[config.mk]
export PLATFORM = asap7
export DESIGN_NAME = shift_cmd_sequencer
export DESIGN_NICKNAME = d
export VERILOG_FILES = /design/src/rtl/shift_cmd_sequencer_pkg.sv /design/src/rtl/shift_cmd_sequencer.sv
export SDC_FILE = /design/constraint.sdc
export NUM_CORES = 1
export LEC_CHECK = 0
export BUFFER_PORTS_ARGS = -buffer_cell BUFx2_ASAP7_75t_R
export CAP_MARGIN = 10
export CORE_UTILIZATION = 55
export CORNER = TC
export CTS_CLUSTER_DIAMETER = 30
export DETAILED_ROUTE_END_ITERATION = 8
export PLACE_DENSITY = 0.84
export SLEW_MARGIN = 10
export SYNTH_ARGS = -nofsm -noshare
export SYNTH_HDL_FRONTEND = slang
export SYNTH_SLANG_ARGS = --single-unit
[constraint.sdc]
# times in ps, capacitances in fF
create_clock -name clk -period 460 [get_ports clk]
set_clock_uncertainty 15 [all_clocks]
set_input_delay 46 -clock clk [delete_from_list [all_inputs] [get_ports clk]]
set_output_delay 46 -clock clk [all_outputs]
set_load 5 [all_outputs]
[src/rtl/shift_cmd_sequencer_pkg.sv]
// Op/MODE codes shared with the universal shift register,
// plus the command sequencer state encoding.
package shift_pkg;

  localparam logic [1:0] OP_HOLD = 2'b00;
  localparam logic [1:0] OP_ROR  = 2'b01;
  localparam logic [1:0] OP_ROL  = 2'b10;
  localparam logic [1:0] OP_LOAD = 2'b11;

  typedef enum logic [1:0] {
    ST_IDLE,
    ST_EXEC,
    ST_WAIT,
    ST_DONE
  } state_t;

endpackage

[src/rtl/shift_cmd_sequencer.sv]
// Command front-end for the universal shift register:
// load / rotate N / hold N, one command in flight.
module shift_cmd_sequencer
  import shift_pkg::*;
#(
  parameter int WIDTH = 4,
  parameter int CNT_W = 4
) (
  input  logic             clk,
  input  logic             rst,
  input  logic             cmd_valid,
  output logic             cmd_ready,
  input  logic [1:0]       cmd_op,
  input  logic [CNT_W-1:0] cmd_count,
  input  logic [WIDTH-1:0] cmd_data,
  output logic [1:0]       sr_mode,
  output logic [WIDTH-1:0] sr_din,
  input  logic [WIDTH-1:0] sr_q,
  output logic             busy,
  output logic             done,
  output logic [WIDTH-1:0] result
);

  state_t           state;
  state_t           state_nx;
  logic [1:0]       op_r;
  logic [CNT_W-1:0] rem;
  logic [WIDTH-1:0] data_r;
  logic             accept;
  logic             is_load;
  logic             is_rot;
  logic             last;

  assign cmd_ready = (state == ST_IDLE) && !rst;
  assign accept    = cmd_valid && cmd_ready;
  assign busy      = (state != ST_IDLE);
  assign done      = (state == ST_DONE);

  assign is_load = (op_r == OP_LOAD);
  assign is_rot  = (op_r == OP_ROR) || (op_r == OP_ROL);
  assign last    = is_load || (rem == CNT_W'(1));

  always_comb begin
    state_nx = state;
    unique case (state)
      ST_IDLE: begin
        if (accept) begin
          if (cmd_op == OP_LOAD || cmd_count != '0)
            state_nx = ST_EXEC;
          else
            state_nx = ST_WAIT;
        end
      end
      ST_EXEC: if (last) state_nx = ST_WAIT;
      ST_WAIT: state_nx = ST_DONE;
      ST_DONE: state_nx = ST_IDLE;
      default: state_nx = ST_IDLE;
    endcase
  end

  // Rotates feed the register's own output back in,
  // so every EXEC cycle is exactly one rotation step.
  always_comb begin
    sr_mode = OP_HOLD;
    sr_din  = '0;
    if (state == ST_EXEC) begin
      sr_mode = op_r;
      unique case (1'b1)
        is_load: sr_din = data_r;
        is_rot:  sr_din = sr_q;
        default: sr_din = '0;
      endcase
    end
  end

  always_ff @(posedge clk) begin
    if (rst) begin
      state  <= ST_IDLE;
      op_r   <= OP_HOLD;
      rem    <= '0;
      data_r <= '0;
      result <= '0;
    end else begin
      state <= state_nx;
      if (accept) begin
        op_r   <= cmd_op;
        rem    <= cmd_count;
        data_r <= cmd_data;
      end else if (state == ST_EXEC && rem != '0) begin
        rem <= rem - CNT_W'(1);
      end
      if (state == ST_WAIT)
        result <= sr_q;
    end
  end

endmodule

==> flow_summary.json, run 1 <==
{
  "status": "complete, no violations",
  "final_hold_viol_count": 0,
  "crit_path_frequent_cell": "AND2x2",
  "dp_hpwl_um": 203,
  "design.core.area_um2": 22.3,
  "final_cells": 169,
  "wirelength_um": 241,
  "startpoint_type": "flop",
  "hp-class": "in -> reg",
  "drive_gt1_share_pct": 47.4,
  "io_pins": 30,
  "cts_resized": 0,
  "clk_latency_ps": 45,
  "cts.clk_slew.worst_paths_ps": 30,
  "die_h_um": 6.89,
  "dp_cells": 165,
  "r2r_cells": 5,
  "synth.distinct_cells": 23,
  "numCtsBuffers": 3,
  "cp.required_ps": 399,
  "slew_viol_final": 0,
  "max_stage_delay_ps": 82,
  "max-slew-margin-rel_pct": 73.3,
  "grt_first_pass_wirelength_um": 420,
  "antennaDiodeCount": 0,
  "setup_viol": 0,
  "setup_tns_ps": 0,
  "synth_top_area_cell": "DFFHQNx1",
  "ys_seq_area_share_pct": 35.5,
  "syn-cell-area_um2": 13.1,
  "start_util_pct": 58.9,
  "syn_area_per_cell_um2": 0.123,
  "track_usage_pct": 6.69,
  "rows": 17,
  "final_cell_mix": "BUFx2, DFFHQNx1, INVx1",
  "wl_per_cell_um": 1.43,
  "finalCritPeriodShare_pct": 71.2,
  "crit_fanout": 8,
  "p_leak_nw": 14.2,
  "cts_root_buffer": "BUFx2",
  "dr.first_iter.drc_count": 32,
  "cts_htree_levels": 1,
  "gr-total-overflow": 0,
  "path_class": "reg -> out",
  "viasPerCell": 6.08,
  "drcViolationCount": 0,
  "fin_nets": 153,
  "postRouteAntennaNets": 0,
  "cts_hold_buffers": 0,
  "post-cts-setup-buffer-count": 0,
  "die_area_um2": 47.4,
  "fin_util_pct": 72.3,
  "portBuffers": 29,
  "worstSetupEndpointType": "primary output",
  "worst_pin_slew_ps": 85.4,
  "grt_pass1_vias": 1050,
  "area_growth_syn_to_layout_pct": 22.7,
  "min_path_cells": 2,
  "mostFrequentLayoutCell": "BUFx2",
  "yosys_warnings": 1,
  "dp_slack_ps": 166,
  "ys_top_cells_by_area": "DFFHQNx1, OA211x2, AO21x1, AND2x2, AND3x1",
  "fmax_ghz": 3.05,
  "grt_max_degree": 16,
  "setup_slack_ps": 132,
  "die_width_um": 6.89,
  "vias": 1027,
  "gp_congestion": 0.489,
  "clockBufferDepth": 2,
  "cp_cell_sequence": "INVx1 -> AND2x2 -> AO22x1 -> AND2x2 -> BUFx2",
  "firstDrtPassIters": 3,
  "syn_nets": 124,
  "netlist_instances": 107,
  "min_period_ps": 328,
  "rsz0062_at_grt": "false",
  "netlist.area_leader.share_pct": 35.5,
  "arrival_ps": 267,
  "ys_ff_latch": 16,
  "numClockSinks": 16,
  "p_per_area_mw_per_mm2": 7070,
  "tritoncts": "done",
  "slowest_stage": "DFFHQNx1",
  "drv_cap": 0,
  "synthArstFlopShare_pct": 0,
  "hold_ws_ps": 3.76,
  "ys.flop_type": "DFFHQNx1",
  "ir_drop_mv": 3.22
}
-- final cells by class --
class                   instances  area [um^2]
inverters                      13        0.627
multi-input cells              73         7.39
clock buffers                   4        0.335
repair buffers                 29         2.11
flip-flops and latches         16         4.67
fillers                       134         6.18
well taps                      34        0.991
-- cell families (layout without fill, tap and decap cells) --
logic type	count (synthesis)	count (layout)	synth area share, %
simple gates	34	34	23.6
flops	16	16	35.5
buf+inv	18	46	8.21
compound gates	39	39	32.6
-- through the flow --
step / instance area [um^2] / total power [W]
global route: 16.1 / 0.000118
floorplan: 13.1 / 0.0000850
global placement: 15.8 / 0.0000911
CTS: 16.1 / 0.000114
detailed placement: 15.8 / 0.0000917
finish: 16.1 / 0.000114
-- flip-flops by register name, indices dropped and copies added, names as in the netlist --
register,cells
state,2
result,4
rem,4
op_r,2
data_r,4
-- cell usage after synthesis, types with 3 or more instances --
cell type / instances
BUFx2: 3
OA211x2: 10
INVx1: 12
NAND2x1: 5
NOR2x1: 5
AO21x1: 11
AND3x1: 8
AO22x1: 3
DFFHQNx1: 16
AND2x2: 8
OAI21x1: 5
OR2x2: 3
OA21x2: 6
-- per-layer routing --
metal  wire length, um  GRT usage, %
M2                  89          13.6
M3                 110          12.4
M5                  15          3.94
M6                   0             0
M7                   0             0
M4                  25          3.00
-- worst paths after layout --
path | slack [ps] | start | end
worst min-delay path | 4 | cmd_count[3] | rem[3]
worst max-delay path | 132 | op_r[0] | sr_din[0]
worst max register to register | 165 | state[0] | rem[1]
worst min register to register | 54 | data_r[1] | data_r[1]
-- where the power goes --
| group | switching [W] | internal (W) |
|---|---|---|
| combinational | 0.0000183 | 0.0000179 |
| clock | 0.0000137 | 0.0000107 |
| sequential | 0.00000526 | 0.0000481 |
-- worst max-delay path: cells and delay by family (launching register included) --
| kind | cells | cell delay, ps |
|---|---|---|
| AO/OA/AOI/OAI | 1 | 26 |
| buffers and inverters | 2 | 62 |
| flip-flops | 1 | 82 |
| AND/OR/NAND/NOR | 2 | 51 |
No activity file was read; power rests on OpenSTA's default activity.
==> run 2: changes to the inputs <==
--- a/config.mk
+++ b/config.mk
@@ -7,11 +7,11 @@
 export LEC_CHECK = 0
 export BUFFER_PORTS_ARGS = -buffer_cell BUFx2_ASAP7_75t_R
 export CAP_MARGIN = 10
-export CORE_UTILIZATION = 55
+export CORE_UTILIZATION = 51
 export CORNER = TC
 export CTS_CLUSTER_DIAMETER = 30
 export DETAILED_ROUTE_END_ITERATION = 8
-export PLACE_DENSITY = 0.84
+export PLACE_DENSITY = 0.79
 export SLEW_MARGIN = 10
 export SYNTH_ARGS = -nofsm -noshare
 export SYNTH_HDL_FRONTEND = slang
==> constraint.sdc (replaced) <==
# times in ps, capacitances in fF
create_clock -name clk -period 340 [get_ports clk]
set_clock_uncertainty 15 [all_clocks]
set_input_delay 34 -clock clk [delete_from_list [all_inputs] [get_ports clk]]
set_output_delay 34 -clock clk [all_outputs]
set_load 5 [all_outputs]
==> run 2 against run 1 <==
  * The flow now finishes with violations (hold timing)
  * Non-clock buffer count up 10
  * Combinational power grew 45%
  * Wire length increased by 3.7%
  * Die area grew 5.5%
  * Critical path type unchanged
  * Critical endpoint is now sr_din[2]
  * Highest routed layer unchanged
==> flow_summary.json, run 2 (synthesis gave the netlist of run 1 again) <==
{
  "fmax_ghz": 3.17,
  "final-seq-area_um2": 4.67,
  "arrival_ps": 267,
  "grt_pass1_vias": 1052,
  "start_util_pct": 53.8,
  "mostFrequentLayoutCell": "BUFx2",
  "gp_congestion": 0.476,
  "finalCritPeriodShare_pct": 92.9,
  "path_class": "reg -> out",
  "slew_viol_final": 0,
  "antennaDiodeCount": 0,
  "p_leak_nw": 14.9,
  "final_cell_mix": "BUFx2, DFFHQNx1, INVx1",
  "clk_latency_ps": 44,
  "final_cells": 181,
  "portBuffers": 29,
  "p_per_area_mw_per_mm2": 9230,
  "fin_util_pct": 69.4,
  "die_h_um": 7.08,
  "drcViolationCount": 0,
  "cts.clk_slew.worst_paths_ps": 29,
  "postRouteAntennaNets": 0,
  "crit_fanout": 8,
  "drv_cap": 0,
  "setup_viol": 0,
  "violations": "hold timing",
  "rows": 18,
  "status": "complete, but fails checks",
  "dp_hpwl_um": 204,
  "cts_htree_levels": 1,
  "setup_slack_ps": 24.2,
  "grt_first_pass_wirelength_um": 424,
  "setup_tns_ps": 0,
  "final.fill_count": 149,
  "dr.first_iter.drc_count": 11,
  "dp_cells": 168,
  "fin_nets": 163,
  "min_period_ps": 316,
  "hp-class": "in -> reg",
  "multi_input_area_um2": 7.39,
  "rsz0062_at_grt": "false",
  "area_growth_syn_to_layout_pct": 28.9,
  "drive_gt1_share_pct": 51.0,
  "worst_pin_slew_ps": 74.2,
  "hold_ws_ps": -0.380,
  "clockBufferDepth": 2,
  "max-slew-margin-rel_pct": 76.8,
  "vias": 1080,
  "io_pins": 30,
  "grt_max_degree": 16,
  "die_area_um2": 50.1,
  "gr-total-overflow": 0,
  "track_usage_pct": 6.42,
  "top_regs": "data_r x4, rem x4, result x4",
  "cts_root_buffer": "BUFx2",
  "wl_per_cell_um": 1.38,
  "viasPerCell": 5.97,
  "numCtsBuffers": 3,
  "ir_drop_mv": 3.28,
  "cp.required_ps": 291,
  "tritoncts": "done",
  "startpoint_type": "flop",
  "firstDrtPassIters": 4,
  "final_hold_viol_count": 1,
  "cts_resized": 0,
  "wirelength_um": 250,
  "design.core.area_um2": 24.4,
  "worstSetupEndpointType": "primary output",
  "numClockSinks": 16,
  "dp_slack_ps": 63.6,
  "die_width_um": 7.08
}
## run 2: cell count changes in the layout (fill, tap and decap cells not counted), sizes merged
cell	before	now
BUF	33	43
## run 2: path summary, 6_finish.rpt
kind	startpoint	end	slack [ps]	cells past startpoint
max	op_r[0]	sr_din[2]	24	5
min	rst	rem[1]	-0.4	2
max reg2reg	state[1]	rem[1]	60	5
min reg2reg	data_r[0]	data_r[0]	53	2
## run 2: what timing repair did
action | in CTS | in global routing
setup buffers | 0 | 0
hold buffers | 9 | 0
endpoints found under the hold margin | 9 | 0
## run 2: critical path, cell delays in order, from the launching register on
cell,delay (ps)
DFFHQNx1,82
INVx1,37
AND2x2,32
AO22x1,26
AND2x2,19
BUFx2,26
## run 2: power by group
group          switching, W  internal, W  leakage (nW)   total, W
registers        0.00000591    0.0000651          3.59  0.0000710
logic             0.0000266    0.0000261          11.0  0.0000527
clock network     0.0000182    0.0000145         0.341  0.0000326
total             0.0000507     0.000106          14.9   0.000156
## run 2: final cells by class
class | instances | share of cell area (%)
clock buffers | 4 | 1.98
inverters | 13 | 3.70
multi-input cells | 73 | 43.7
flip-flops and latches | 16 | 27.6
well taps | 36 | 6.20
repair buffers | 39 | 16.9
## run 2: stage by stage
stage / hold slack (ps) / power (W) / instance area [um^2]
final: -0.380 / 0.000156 / 16.9
after global routing: 0.241 / 0.000161 / 16.9
after CTS: 1.21 / 0.000157 / 16.9
after detailed placement: 46.4 / 0.000125 / 15.9
after global placement: 45.8 / 0.000124 / 15.9
after floorplan: 27.2 / 0.000115 / 13.1
## run 2: layer usage
| metal | wire (um) | vias to the layer above | global-route usage, % |
|---|---|---|---|
| M1 | - | 450 | - |
| M2 | 99 | 556 | 13.3 |
| M3 | 116 | 56 | 12.6 |
| M4 | 20 | 18 | 2.92 |
| M5 | 13 | 0 | 2.56 |
| M6 | 0 | 0 | 0 |
| M7 | 0 | - | 0 |
==> run 3: changes to the inputs <==
--- a/config.mk
+++ b/config.mk
@@ -7,11 +7,11 @@
 export LEC_CHECK = 0
 export BUFFER_PORTS_ARGS = -buffer_cell BUFx2_ASAP7_75t_R
 export CAP_MARGIN = 10
-export CORE_UTILIZATION = 51
+export CORE_UTILIZATION = 55
 export CORNER = TC
 export CTS_CLUSTER_DIAMETER = 30
 export DETAILED_ROUTE_END_ITERATION = 8
-export PLACE_DENSITY = 0.79
+export PLACE_DENSITY = 0.84
 export SLEW_MARGIN = 10
 export SYNTH_ARGS = -nofsm -noshare
 export SYNTH_HDL_FRONTEND = slang
==> constraint.sdc (replaced) <==
# times in ps, capacitances in fF
create_clock -name clk -period 401 [get_ports clk]
set_clock_uncertainty 15 [all_clocks]
set_input_delay 40.1 -clock clk [delete_from_list [all_inputs] [get_ports clk]]
set_output_delay 40.1 -clock clk [all_outputs]
set_load 5 [all_outputs]
==> run 3 against run 2 <==
  * The run now ends clean
  * Clock power is 14% lower
  * Non-clock buffer count down 3
  * Critical path depth is the same
  * Design area down 1.7%
==> flow_summary.json, run 3 (synthesis gave the netlist of run 1 again) <==
{
  "grt_pass1_vias": 1056,
  "p_leak_nw": 14.6,
  "cts_resized": 0,
  "final_hold_viol_count": 0,
  "fmax_ghz": 3.07,
  "top_regs": "data_r x4, rem x4, result x4",
  "firstDrtPassIters": 2,
  "setup_viol": 0,
  "io_pins": 30,
  "vias": 1076,
  "clk_latency_ps": 45,
  "design.core.area_um2": 22.3,
  "cts_htree_levels": 1,
  "startpoint_type": "flop",
  "viasPerCell": 6.11,
  "finalCritPeriodShare_pct": 81.2,
  "clockBufferDepth": 2,
  "cp.required_ps": 346,
  "track_usage_pct": 7.01,
  "setup_tns_ps": 0,
  "wl_per_cell_um": 1.47,
  "dr.first_iter.drc_count": 20,
  "die_area_um2": 47.4,
  "worst_pin_slew_ps": 85.5,
  "p_per_area_mw_per_mm2": 7940,
  "die_h_um": 6.89,
  "numClockSinks": 16,
  "post-cts-setup-buffer-count": 0,
  "worstSetupEndpointType": "primary output",
  "grt_max_degree": 16,
  "area_growth_syn_to_layout_pct": 26.6,
  "drive_gt1_share_pct": 50.0,
  "mostFrequentLayoutCell": "BUFx2",
  "path_class": "reg -> out",
  "slew_viol_final": 0,
  "postLayoutCellArea_um2": 16.6,
  "critPathBufInv": 2,
  "crit_fanout": 8,
  "hp-class": "in -> reg",
  "rsz0062_at_grt": "false",
  "fin_nets": 160,
  "slowest_stage": "DFFHQNx1",
  "postRouteAntennaNets": 0,
  "status": "complete, no violations",
  "min_period_ps": 326,
  "arrival_ps": 270,
  "dp_hpwl_um": 202,
  "portBuffers": 29,
  "gp_congestion": 0.489,
  "max-slew-margin-rel_pct": 73.3,
  "drv_cap": 0,
  "drcViolationCount": 0,
  "tritoncts": "done",
  "final.fill_count": 124,
  "antennaDiodeCount": 0,
  "rows": 17,
  "crit_path_frequent_cell": "AND2x2",
  "cpLargestDelayFamily": "flip-flops",
  "cp_cell_sequence": "INVx1 -> AND2x2 -> AO22x1 -> AND2x2 -> BUFx2",
  "gr-total-overflow": 0,
  "cts_root_buffer": "BUFx2",
  "numCtsBuffers": 3,
  "grt_first_pass_wirelength_um": 442,
  "die_width_um": 6.89,
  "final_cell_mix": "BUFx2, DFFHQNx1, INVx1",
  "wirelength_um": 259,
  "max_stage_delay_ps": 83,
  "cts.clk_slew.worst_paths_ps": 30,
  "start_util_pct": 58.9,
  "placedInstanceArea_um2": 15.8,
  "ir_drop_mv": 3.02
}
run 3: cell types whose count changed in the layout (fill, tap and decap cells not counted):
| cell | previous run | this run |
|---|---|---|
| BUFx3 | 1 | 0 |
| BUFx2 | 41 | 39 |
run 3: final cells by class:
class                           instances  area, um^2  share of cell area [%]
Sequential cell                        16        4.67                    28.0
Timing Repair Buffer                   36        2.62                    15.8
Inverter                               13       0.627                    3.77
Tap cell                               34       0.991                    5.96
Clock buffer                            4       0.335                    2.02
Multi-Input combinational cell         73        7.39                    44.4
run 3: worst paths after layout:
path           startpoint        end  cells after the start  slack (ps)
max reg2reg      state[0]     rem[1]                      5          99
min reg2reg     data_r[2]  data_r[2]                      2          53
max               op_r[0]  sr_din[2]                      5          75
min          cmd_count[2]     rem[2]                      2           1
run 3: metrics by stage:
step | worst slack, ps | hold WS (ps) | total power [W] | cells | utilization, %
after global routing | 65.3 | 0.0235 | 0.000136 | 176 | 74.6
after global placement | 109 | 51.5 | 0.000104 | 165 | 70.8
after detailed placement | 106 | 51.5 | 0.000105 | 165 | 70.8
after CTS | 74.5 | 0.860 | 0.000133 | 175 | 74.2
after floorplan | 152 | 33.3 | 0.0000975 | 107 | -
final | 75.5 | 1.17 | 0.000132 | 176 | 74.6
run 3: layer usage:
| layer | GRT usage (%) | routed length [um] | vias up |
|---|---|---|---|
| M4 | 3.09 | 20 | 20 |
| M1 | - | - | 444 |
| M6 | 0 | 0 | 0 |
| M5 | 3.68 | 14 | 0 |
| M2 | 14.8 | 101 | 561 |
| M7 | 0 | 0 | - |
| M3 | 13.0 | 121 | 51 |
run 3: worst register-to-register path, stage by stage (launching register included):
cell and delay [ps]:
DFFHQNx1 91, AND2x4 39, INVx5 10, OR3x2 59, OA211x2 59, AOI211x1 15
run 3: repair_timing:
action / 4_1_cts / 5_1_grt
endpoints found under the setup margin: 0 / 0
hold buffers: 6 / 1
hold endpoints to repair: 6 / 1
run 3: power breakdown:
group	switching [W]	leakage, nW	internal, W
logic	0.0000215	10.7	0.0000214
clock network	0.0000157	0.341	0.0000123
registers	0.00000599	3.59	0.0000552
total	0.0000432	14.6	0.0000889
